**config.mk**
```make
export PLATFORM = ihp-sg13g2
export DESIGN_NAME = canvas_seq_ctrl
export DESIGN_NICKNAME = d
export VERILOG_FILES = /design/src/rtl/canvas_pkg.sv /design/src/rtl/canvas_brush_gen.sv /design/src/rtl/canvas_seq_ctrl.sv
export SDC_FILE = /design/constraint.sdc
export NUM_CORES = 1
export LEC_CHECK = 0
export ABC_AREA = 1
export ABC_CLOCK_PERIOD_IN_PS = 1300
export BUFFER_PORTS_ARGS = -buffer_cell sg13g2_buf_2
export CORE_ASPECT_RATIO = 1.25
export CORE_MARGIN = 17
export CORE_UTILIZATION = 35
export CTS_CLUSTER_SIZE = 8
export DETAILED_ROUTE_END_ITERATION = 10
export PLACE_DENSITY = 0.67
export SLEW_MARGIN = 20
export SYNTH_ARGS = -nofsm -noshare
export SYNTH_HDL_FRONTEND = slang
export SYNTH_SLANG_ARGS = --single-unit
```
**constraint.sdc**
```tcl
create_clock -name clk -period 1.3 [get_ports clk]
set_clock_uncertainty 0.1 [all_clocks]
set_input_delay 0.195 -clock clk [delete_from_list [all_inputs] [get_ports clk]]
set_output_delay 0.195 -clock clk [all_outputs]
set_load 0.02 [all_outputs]
```
**src/rtl/canvas_pkg.sv**
```systemverilog
// Shared definitions for the canvas sequencer: controller states, default canvas size
// and the 3x3 brush offset table (used only when CANVAS_BRUSH3_EN is defined).
package canvas_pkg;

    localparam int CANVAS_W_DEF = 32;
    localparam int CANVAS_H_DEF = 32;
    localparam int BRUSH_TAPS   = 9;

    typedef enum logic [2:0] {
        IDLE,
        CLEAR,
        PAINT,
        RD,
        HOLD
    } canvas_state_e;

    // Row-major walk from (-1,-1) to (+1,+1) around the painted point.
    localparam int BRUSH_DY [BRUSH_TAPS] = '{-1, -1, -1, 0, 0, 0, 1, 1, 1};
    localparam int BRUSH_DX [BRUSH_TAPS] = '{-1, 0, 1, -1, 0, 1, -1, 0, 1};

endpackage

```
**src/rtl/canvas_brush_gen.sv**
```systemverilog
// Brush cell generator: offsets the painted point by brush tap idx_i and flags cells
// that fall off the canvas. Only built when CANVAS_BRUSH3_EN is defined.
`ifdef CANVAS_BRUSH3_EN
module canvas_brush_gen
    import canvas_pkg::*;
#(
    parameter int CANVAS_W = CANVAS_W_DEF,
    parameter int CANVAS_H = CANVAS_H_DEF,
    localparam int CW = $clog2(CANVAS_W),
    localparam int RW = $clog2(CANVAS_H)
) (
    input  logic [CW-1:0] x_i,
    input  logic [RW-1:0] y_i,
    input  logic [3:0]    idx_i,
    output logic [CW-1:0] col_o,
    output logic [RW-1:0] row_o,
    output logic          in_range_o
);

    int col_s;
    int row_s;

    // Signed arithmetic so edge cells go negative instead of wrapping.
    always_comb begin
        col_s      = int'(x_i) + BRUSH_DX[idx_i];
        row_s      = int'(y_i) + BRUSH_DY[idx_i];
        in_range_o = (col_s >= 0) && (col_s < CANVAS_W) && (row_s >= 0) && (row_s < CANVAS_H);
        col_o      = col_s[CW-1:0];
        row_o      = row_s[RW-1:0];
    end

endmodule
`endif

```
**src/rtl/canvas_seq_ctrl.sv**
```systemverilog
// Canvas sequencer: arbitrates clear / classify / paint requests, drives the canvas
// row-memory ports and streams rows to the model. CANVAS_BRUSH3_EN selects a 3x3 brush.
module canvas_seq_ctrl
    import canvas_pkg::*;
#(
    parameter int CANVAS_W = CANVAS_W_DEF,
    parameter int CANVAS_H = CANVAS_H_DEF,
    localparam int CW = $clog2(CANVAS_W),
    localparam int RW = $clog2(CANVAS_H)
) (
    input  logic                clk,
    input  logic                rst_n,
    input  logic                clear_req,
    input  logic                classify_req,
    input  logic                paint_req,
    input  logic [CW-1:0]       paint_x,
    input  logic [RW-1:0]       paint_y,
    output logic                paint_ack,
    output logic                wr_en,
    output logic [CW-1:0]       wr_col,
    output logic [RW-1:0]       wr_row,
    output logic                row_clr,
    output logic                rd_en,
    output logic [RW-1:0]       rd_row,
    input  logic [CANVAS_W-1:0] rd_data,
    output logic                m_valid,
    output logic [CANVAS_W-1:0] m_data,
    output logic                m_last,
    input  logic                m_ready,
    output logic                busy,
    output logic                clear_done,
    output logic                stream_done
);

    canvas_state_e       state_q, state_d;
    logic [RW-1:0]       row_cnt_q, row_cnt_d;
    logic [CW-1:0]       pt_x_q, pt_x_d;
    logic [RW-1:0]       pt_y_q, pt_y_d;
    logic                m_valid_q, m_valid_d;
    logic                m_last_q, m_last_d;
    logic [CANVAS_W-1:0] m_data_q, m_data_d;
    logic                paint_acc;
    logic                last_row;

`ifdef CANVAS_BRUSH3_EN
    logic [3:0]    brush_q, brush_d;
    logic [CW-1:0] brush_col;
    logic [RW-1:0] brush_row;
    logic          brush_ok;

    canvas_brush_gen #(.CANVAS_W(CANVAS_W), .CANVAS_H(CANVAS_H)) u_brush (
        .x_i       (pt_x_q),
        .y_i       (pt_y_q),
        .idx_i     (brush_q),
        .col_o     (brush_col),
        .row_o     (brush_row),
        .in_range_o(brush_ok)
    );
`endif

    assign last_row    = (row_cnt_q == RW'(CANVAS_H - 1));
    assign busy        = (state_q != IDLE);
    assign m_valid     = m_valid_q;
    assign m_data      = m_data_q;
    assign m_last      = m_last_q;
    // The acknowledge is combinational from the request, so it must also drop while in reset.
    assign paint_ack   = paint_acc && rst_n;

    always_ff @(posedge clk or negedge rst_n) begin
        if (!rst_n) begin
            state_q   <= IDLE;
            row_cnt_q <= '0;
            pt_x_q    <= '0;
            pt_y_q    <= '0;
            m_valid_q <= 1'b0;
            m_last_q  <= 1'b0;
            m_data_q  <= '0;
`ifdef CANVAS_BRUSH3_EN
            brush_q   <= '0;
`endif
        end else begin
            state_q   <= state_d;
            row_cnt_q <= row_cnt_d;
            pt_x_q    <= pt_x_d;
            pt_y_q    <= pt_y_d;
            m_valid_q <= m_valid_d;
            m_last_q  <= m_last_d;
            m_data_q  <= m_data_d;
`ifdef CANVAS_BRUSH3_EN
            brush_q   <= brush_d;
`endif
        end
    end

    always_comb begin
        state_d     = state_q;
        row_cnt_d   = row_cnt_q;
        pt_x_d      = pt_x_q;
        pt_y_d      = pt_y_q;
        m_valid_d   = m_valid_q;
        m_last_d    = m_last_q;
        m_data_d    = m_data_q;
        paint_acc   = 1'b0;
        wr_en       = 1'b0;
        wr_col      = '0;
        wr_row      = '0;
        row_clr     = 1'b0;
        rd_en       = 1'b0;
        rd_row      = '0;
        clear_done  = 1'b0;
        stream_done = 1'b0;
`ifdef CANVAS_BRUSH3_EN
        brush_d     = brush_q;
`endif
        unique case (state_q)
            IDLE: begin
                row_cnt_d = '0;
                if (clear_req) begin
                    state_d = CLEAR;
                end else if (classify_req) begin
                    state_d = RD;
                end else if (paint_req) begin
                    paint_acc = 1'b1;
                    pt_x_d    = paint_x;
                    pt_y_d    = paint_y;
                    state_d   = PAINT;
                end
            end
            CLEAR: begin
                row_clr = 1'b1;
                wr_row  = row_cnt_q;
                if (last_row) begin
                    clear_done = 1'b1;
                    row_cnt_d  = '0;
                    state_d    = IDLE;
                end else begin
                    row_cnt_d = row_cnt_q + 1'b1;
                end
            end
            PAINT: begin
`ifdef CANVAS_BRUSH3_EN
                // Off-canvas taps still take their cycle, just without a write.
                wr_en  = brush_ok;
                wr_col = brush_ok ? brush_col : '0;
                wr_row = brush_ok ? brush_row : '0;
                if (brush_q == 4'(BRUSH_TAPS - 1)) begin
                    brush_d = '0;
                    state_d = IDLE;
                end else begin
                    brush_d = brush_q + 1'b1;
                end
`else
                wr_en   = 1'b1;
                wr_col  = pt_x_q;
                wr_row  = pt_y_q;
                state_d = IDLE;
`endif
            end
            RD: begin
                rd_en   = 1'b1;
                rd_row  = row_cnt_q;
                state_d = HOLD;
            end
            HOLD: begin
                // m_valid is always low on entry, so it doubles as the first-cycle marker.
                if (!m_valid_q) begin
                    m_data_d  = rd_data;
                    m_valid_d = 1'b1;
                    m_last_d  = last_row;
                end else if (m_ready) begin
                    m_valid_d = 1'b0;
                    m_last_d  = 1'b0;
                    if (m_last_q) begin
                        stream_done = 1'b1;
                        row_cnt_d   = '0;
                        state_d     = IDLE;
                    end else begin
                        row_cnt_d = row_cnt_q + 1'b1;
                        state_d   = RD;
                    end
                end
            end
            default: state_d = IDLE;
        endcase
    end

endmodule

```
==> results of run 1 <==
worst min path at each step:
stage           endpoint  slack (ns)  cells after the start
6_report       pt_x_q[4]        0.04                      3
5_1_grt        pt_x_q[3]        0.01                      3
2_1_floorplan  pt_x_q[0]        0.17                      2
4_1_cts        pt_x_q[4]        0.02                      3
3_5_place_dp   pt_y_q[3]        0.18                      2
3_3_place_gp   pt_x_q[3]        0.18                      2
power groups by stage:
| stage | clock [mW] | sequential (mW) | combinational (mW) |
|---|---|---|---|
| finish | 0.594 | 3.41 | 1.74 |
| global route | 0.671 | 3.48 | 1.89 |
| CTS | 0.619 | 3.42 | 1.71 |
| detailed placement | 0 | 3.43 | 1.68 |
| global placement | 0 | 3.43 | 1.66 |
| floorplan | 0 | 3.68 | 0.690 |
tightest hold or removal path, delay by kind of cell:
family	cells	cell delay, ns
buf+inv	2	0.09
compound gates	1	0.05
state kept, by name, indices dropped and copies added (netlist names):
signal	flops
pt_y_q	5
row_cnt_q	5
state_q	3
m_data	32
m_valid	1
m_last	1
pt_x_q	5
layer usage:
layer,vias to the layer above,wire length [µm]
Metal1,1019,-
Metal2,769,4620
Metal3,6,4230
Metal4,0,16
Metal5,-,0
synth_stat cells (2+ instances only):
cell | n | share of area, %
nor3_2 | 2 | 0.78
o21ai_1 | 18 | 3.9
nor2_1 | 16 | 2.8
nor3_1 | 4 | 0.86
mux2_2 | 3 | 1.4
a21oi_1 | 6 | 1.3
dfrbpq_1 | 52 | 61
nor2b_1 | 9 | 1.9
buf_1 | 3 | 0.52
inv_1 | 28 | 3.6
nand2_1 | 28 | 4.8
nand2_2 | 2 | 0.52
mux2_1 | 29 | 13
nand3_1 | 8 | 1.7
buf_8 | 3 | 1.7
cell families after synthesis:
logic type	share of synthesized area, %
AO/OA/AOI/OAI	5.17
XOR/XNOR	0.690
buffers and inverters	5.99
flip-flops	60.5
multiplexers	13.9
AND/OR/NAND/NOR	13.7
layout make-up:
class                      count  area share, %
sequential                    52           46.3
multi-input combinational    128           26.1
timing repair buffer         134           21.8
inverter                      29           3.05
clock buffer                   9           2.36
clock inverter                 4          0.394
repair_timing:
item / in CTS / in global routing
setup buffers: 2 / 6
resized for setup: 10 / 9
pin swaps: 1 / 4
setup endpoints to repair: 12 / 12
==> impl_metrics.yaml, run 1 <==
sta:
  fin_crit_ns: 1.28
  rsz0062_at_grt: "true"
  worst_pin_slew_ns: 0.227
  maxSlewHeadroom_pct: 91.0
  max_freq_ghz: 0.781
  maxSlewViolCount: 0
  hold_ws_ns: 0.0378
  fanout_violations: 0
  post-route-period-util_pct: 98.5
  setup-violations-final: 0
  finalWorstSetupSlack_ns: 0.0190
  fin_tns_setup_ns: 0
  hold_violations: 0
placed_design:
  port_buffers: 103
  gp_congestion: 0.546
  dp_slack_ns: 0.125
  dp_hpwl_um: 7180
  place_inst: 335
  place_area_um2: 5250
hold_path:
  hold_class: "primary input to register"
  hold_start: "paint_x[4]"
setup_path:
  crit_top_cell: "inv_2"
  reg2reg_slack_ns: 0.10
  worstSetupStartpoint: "state_q[2]"
  cp-endpoint: "wr_row[4]"
  cp.depth: 7
  path_class: "register to primary output"
  critPathMaxFanout: 5
  r2r_cells: 6
  crit_buf_inv: 4
  cp.required_ns: 1.00
  critPathArrivalTime_ns: 0.99
  r2r_end: "m_data[22]"
  slowest_stage: "dfrbpq_2"
  slowest_delay_ns: 0.23
  r2r-start: "state_q[2]"
  end_kind: "primary output"
  path_cells: "inv_2 > nand3_1 > buf_1 > inv_2 > nand2_2 > o21ai_1 > buf_2"
  cp_top_family: "buffers and inverters"
  critPathLaunchType: "register"
grt:
  top_usage_layer: "Metal2"
  use_metal3_pct: 10.3
  grtUsagemetal2_pct: 13.9
  grt_pass1_vias: 1980
  grt_use_total_pct: 5.94
  grt_max_degree: 9
  globalRouteOverflowTotal: 0
  antenna_found_initial: 0
  metal4_usage_pct: 0
  grt_pass1_wl_um: 13300
layout:
  seqCellArea_um2: 2560
  fin_nets: 402
  postLayoutCellArea_um2: 5520
  final_cell_mix: "buf_2, dfrbpq_1, mux2_1"
  nFillCells: 664
  fin_util_pct: 48.4
  final_layout_size_suffix_gt1_share_pct: 41.3
  layout_commonest_cell: "buf_2"
  multi_input_area_um2: 1440
  antenna_cells: 0
  area_growth_pct: 31.3
  fin_cells: 356
drt:
  via_count: 1794
  drtIter0Drc: 52
  ant_nets: 0
  routed_wl_um: 8870
  viasPerCell: 5.04
  routedWlPerCell_um: 24.9
  dr.pass1.iters: 4
  drc_errors: 0
floorplanning:
  die_area_um2: 20700
  rows: 31
  fp.dieW_um: 132
  core_area_um2: 11400
  taps: 0
  start_util_pct: 36.9
  num_io_pins: 104
  dieHeight_um: 157
clock_network:
  cts_buffer_depth: 2
  path_clk_slew_ns: 0.05
  htree_levels: 3
  clk_latency_ns: 0.23
  cts_buffers: 9
  cts.root.buffer_cell: "buf_4"
  cts_sinks: 52
  cts_tree: "built"
  ctsHoldBuffers: 0
power_and_ir_drop:
  finalPower_mw: 5.75
  vdd_ir_drop_max_v: 0.0157
  p_sw_mw: 1.52
  powerDensity_nw_per_um2: 1040
  p_comb_share_pct: 30.3
  p_clk_share_pct: 10.3
  switching_share_pct: 26.4
  p_int_mw: 4.23
  pwr-share-seq_pct: 59.4
  leakage_nw: 403
logic_synthesis:
  yosys_warnings: 1
  syn_inst: 215
  ys_seq_area_share_pct: 60.5
  synth_area_um2: 4210
  yosys.cell_types.count: 19
  syn_nets: 263
  synth_seq_cells: 52
  syn_area_per_cell_um2: 19.6
  yosys_most_used_dff: "dfrbpq_1"
run_status:
  status: "finished clean"
run:
  maxCapViolations: 0
(Power assumes the default switching activity.)
==> run 2: changes to the inputs <==
Settings changed: CTS_BUF_LIST set to sg13g2_buf_16.
==> run 2 against run 1 <==
Effect of this change: sequential power barely moved; die area did not move; first-iteration DRC count rose by 23%.
==> impl_metrics.yaml, run 2 (synthesis results as in run 1) <==
layout:
  seqCellArea_um2: 2550
  nFillCells: 644
  largest_register_ffs: 32
  multi_input_area_um2: 1420
  layout_commonest_cell: "buf_2"
  postLayoutCellArea_um2: 5730
  final_cell_mix: "buf_2, dfrbpq_1, inv_1"
  final_layout_size_suffix_gt1_share_pct: 38.5
  antenna_cells: 0
  area_growth_pct: 36.1
  fin_util_pct: 50.2
  fin_nets: 397
sta:
  fin_tns_setup_ns: 0
  worst_pin_slew_ns: 0.225
  maxSlewHeadroom_pct: 91.0
  fanout_violations: 0
  finalWorstSetupSlack_ns: 0.0665
  fin_crit_ns: 1.23
  setup-violations-final: 0
  maxSlewViolCount: 0
  hold_violations: 0
  max_freq_ghz: 0.811
  hold_ws_ns: 0.111
  rsz0062_at_grt: "true"
  post-route-period-util_pct: 94.9
power_and_ir_drop:
  powerDensity_nw_per_um2: 1150
  leakage_nw: 399
  vdd_ir_drop_max_v: 0.0171
floorplanning:
  start_util_pct: 36.9
  num_io_pins: 104
  core_area_um2: 11400
  fp.dieW_um: 132
  rows: 31
  die_area_um2: 20700
  dieHeight_um: 157
  taps: 0
setup_path:
  cp_top_family: "buffers and inverters"
  path_cells: "inv_1 > nand3_1 > buf_2 > o21ai_1 > buf_2"
  slowest_delay_ns: 0.22
  critPathLaunchType: "register"
  critPathArrivalTime_ns: 0.94
  crit_top_cell: "buf_2"
  path_class: "register to primary output"
  critPathMaxFanout: 8
  cp.required_ns: 1.00
  slowest_stage: "dfrbpq_2"
  crit_buf_inv: 3
  end_kind: "primary output"
clock_network:
  cts_tree: "built"
  htree_levels: 3
  path_clk_slew_ns: 0.02
  cts_buffer_depth: 2
  cts_buffers: 9
  cts.root.buffer_cell: "buf_16"
  ctsHoldBuffers: 0
  cts_sinks: 52
  clk_latency_ns: 0.16
drt:
  ant_nets: 0
  routedLengthmetal2_um: 4590
  drtIter0Drc: 64
  wl_metal4_um: 7
  viasPerCell: 5.07
  routedWlPerCell_um: 25.1
  top_layer: "Metal4"
  via_count: 1780
  dr.pass1.iters: 4
  drc_errors: 0
  wl_metal3_um: 4200
  routed_wl_um: 8800
placed_design:
  port_buffers: 103
  place_area_um2: 5250
  dp_slack_ns: 0.125
  gp_congestion: 0.546
  dp_hpwl_um: 7180
grt:
  grt_max_degree: 9
  grt_pass1_wl_um: 13400
  globalRouteOverflowTotal: 0
  grt_use_total_pct: 5.99
  antenna_found_initial: 0
  grt_pass1_vias: 1974
run:
  maxCapViolations: 0
run_status:
  status: "finished clean"
hold_path:
  hold_class: "primary input to register"
==> run 2: cell types whose count changed in the layout (fill, tap and decap cells not counted), sizes merged <==
cell,previous run,this run
buf,143,138
==> run 2: cell type report <==
class,count,area share (%)
sequential,52,44.6
timing repair buffer,129,20.2
clock inverter,4,0.380
clock buffer,9,7.13
inverter,29,2.85
multi-input combinational,128,24.8
==> run 2: per-stage QoR <==
step	std cells	total power [mW]
floorplan	215	4.37
global placement	335	5.09
detailed placement	335	5.12
CTS	348	6.62
global route	351	6.90
finish	351	6.59
==> run 2: metal layers <==
| metal | vias to the layer above | track usage, % |
|---|---|---|
| Metal1 | 1009 | - |
| Metal2 | 769 | 14.5 |
| Metal3 | 2 | 9.99 |
| Metal4 | 0 | 0 |
| Metal5 | - | 0 |
==> run 2: tightest hold or removal path, delay by kind of cell <==
family | cells | cell delay (ns)
buffers and inverters | 2 | 0.09
AO/OA/AOI/OAI | 1 | 0.05
==> run 2: path summary, 6_finish.rpt <==
path | startpoint | end | slack, ns | cells past startpoint
worst max register to register | state_q[2] | pt_x_q[1] | 0.16 | 5
min in group asynchronous | rst_n | state_q[2] | 0.17 | 1
worst min register to register | pt_x_q[0] | pt_x_q[0] | 0.19 | 2
max in group asynchronous | rst_n | m_data[23] | 0.53 | 3
worst max-delay path | state_q[2] | wr_row[0] | 0.07 | 5
worst min-delay path | paint_y[0] | pt_y_q[0] | 0.11 | 3
==> run 2: where the power goes <==
group	total [mW]	internal, mW	switching (mW)
logic	1.70	0.791	0.908
registers	3.42	3.16	0.261
clock network	1.47	1.01	0.453
total	6.59	4.97	1.62
==> run 2: timing repair <==
| action | CTS | global route |
|---|---|---|
| resized for setup | 1 | 7 |
| setup endpoints to repair | 5 | 12 |
| setup buffers | 0 | 3 |
| pin swaps | 0 | 1 |
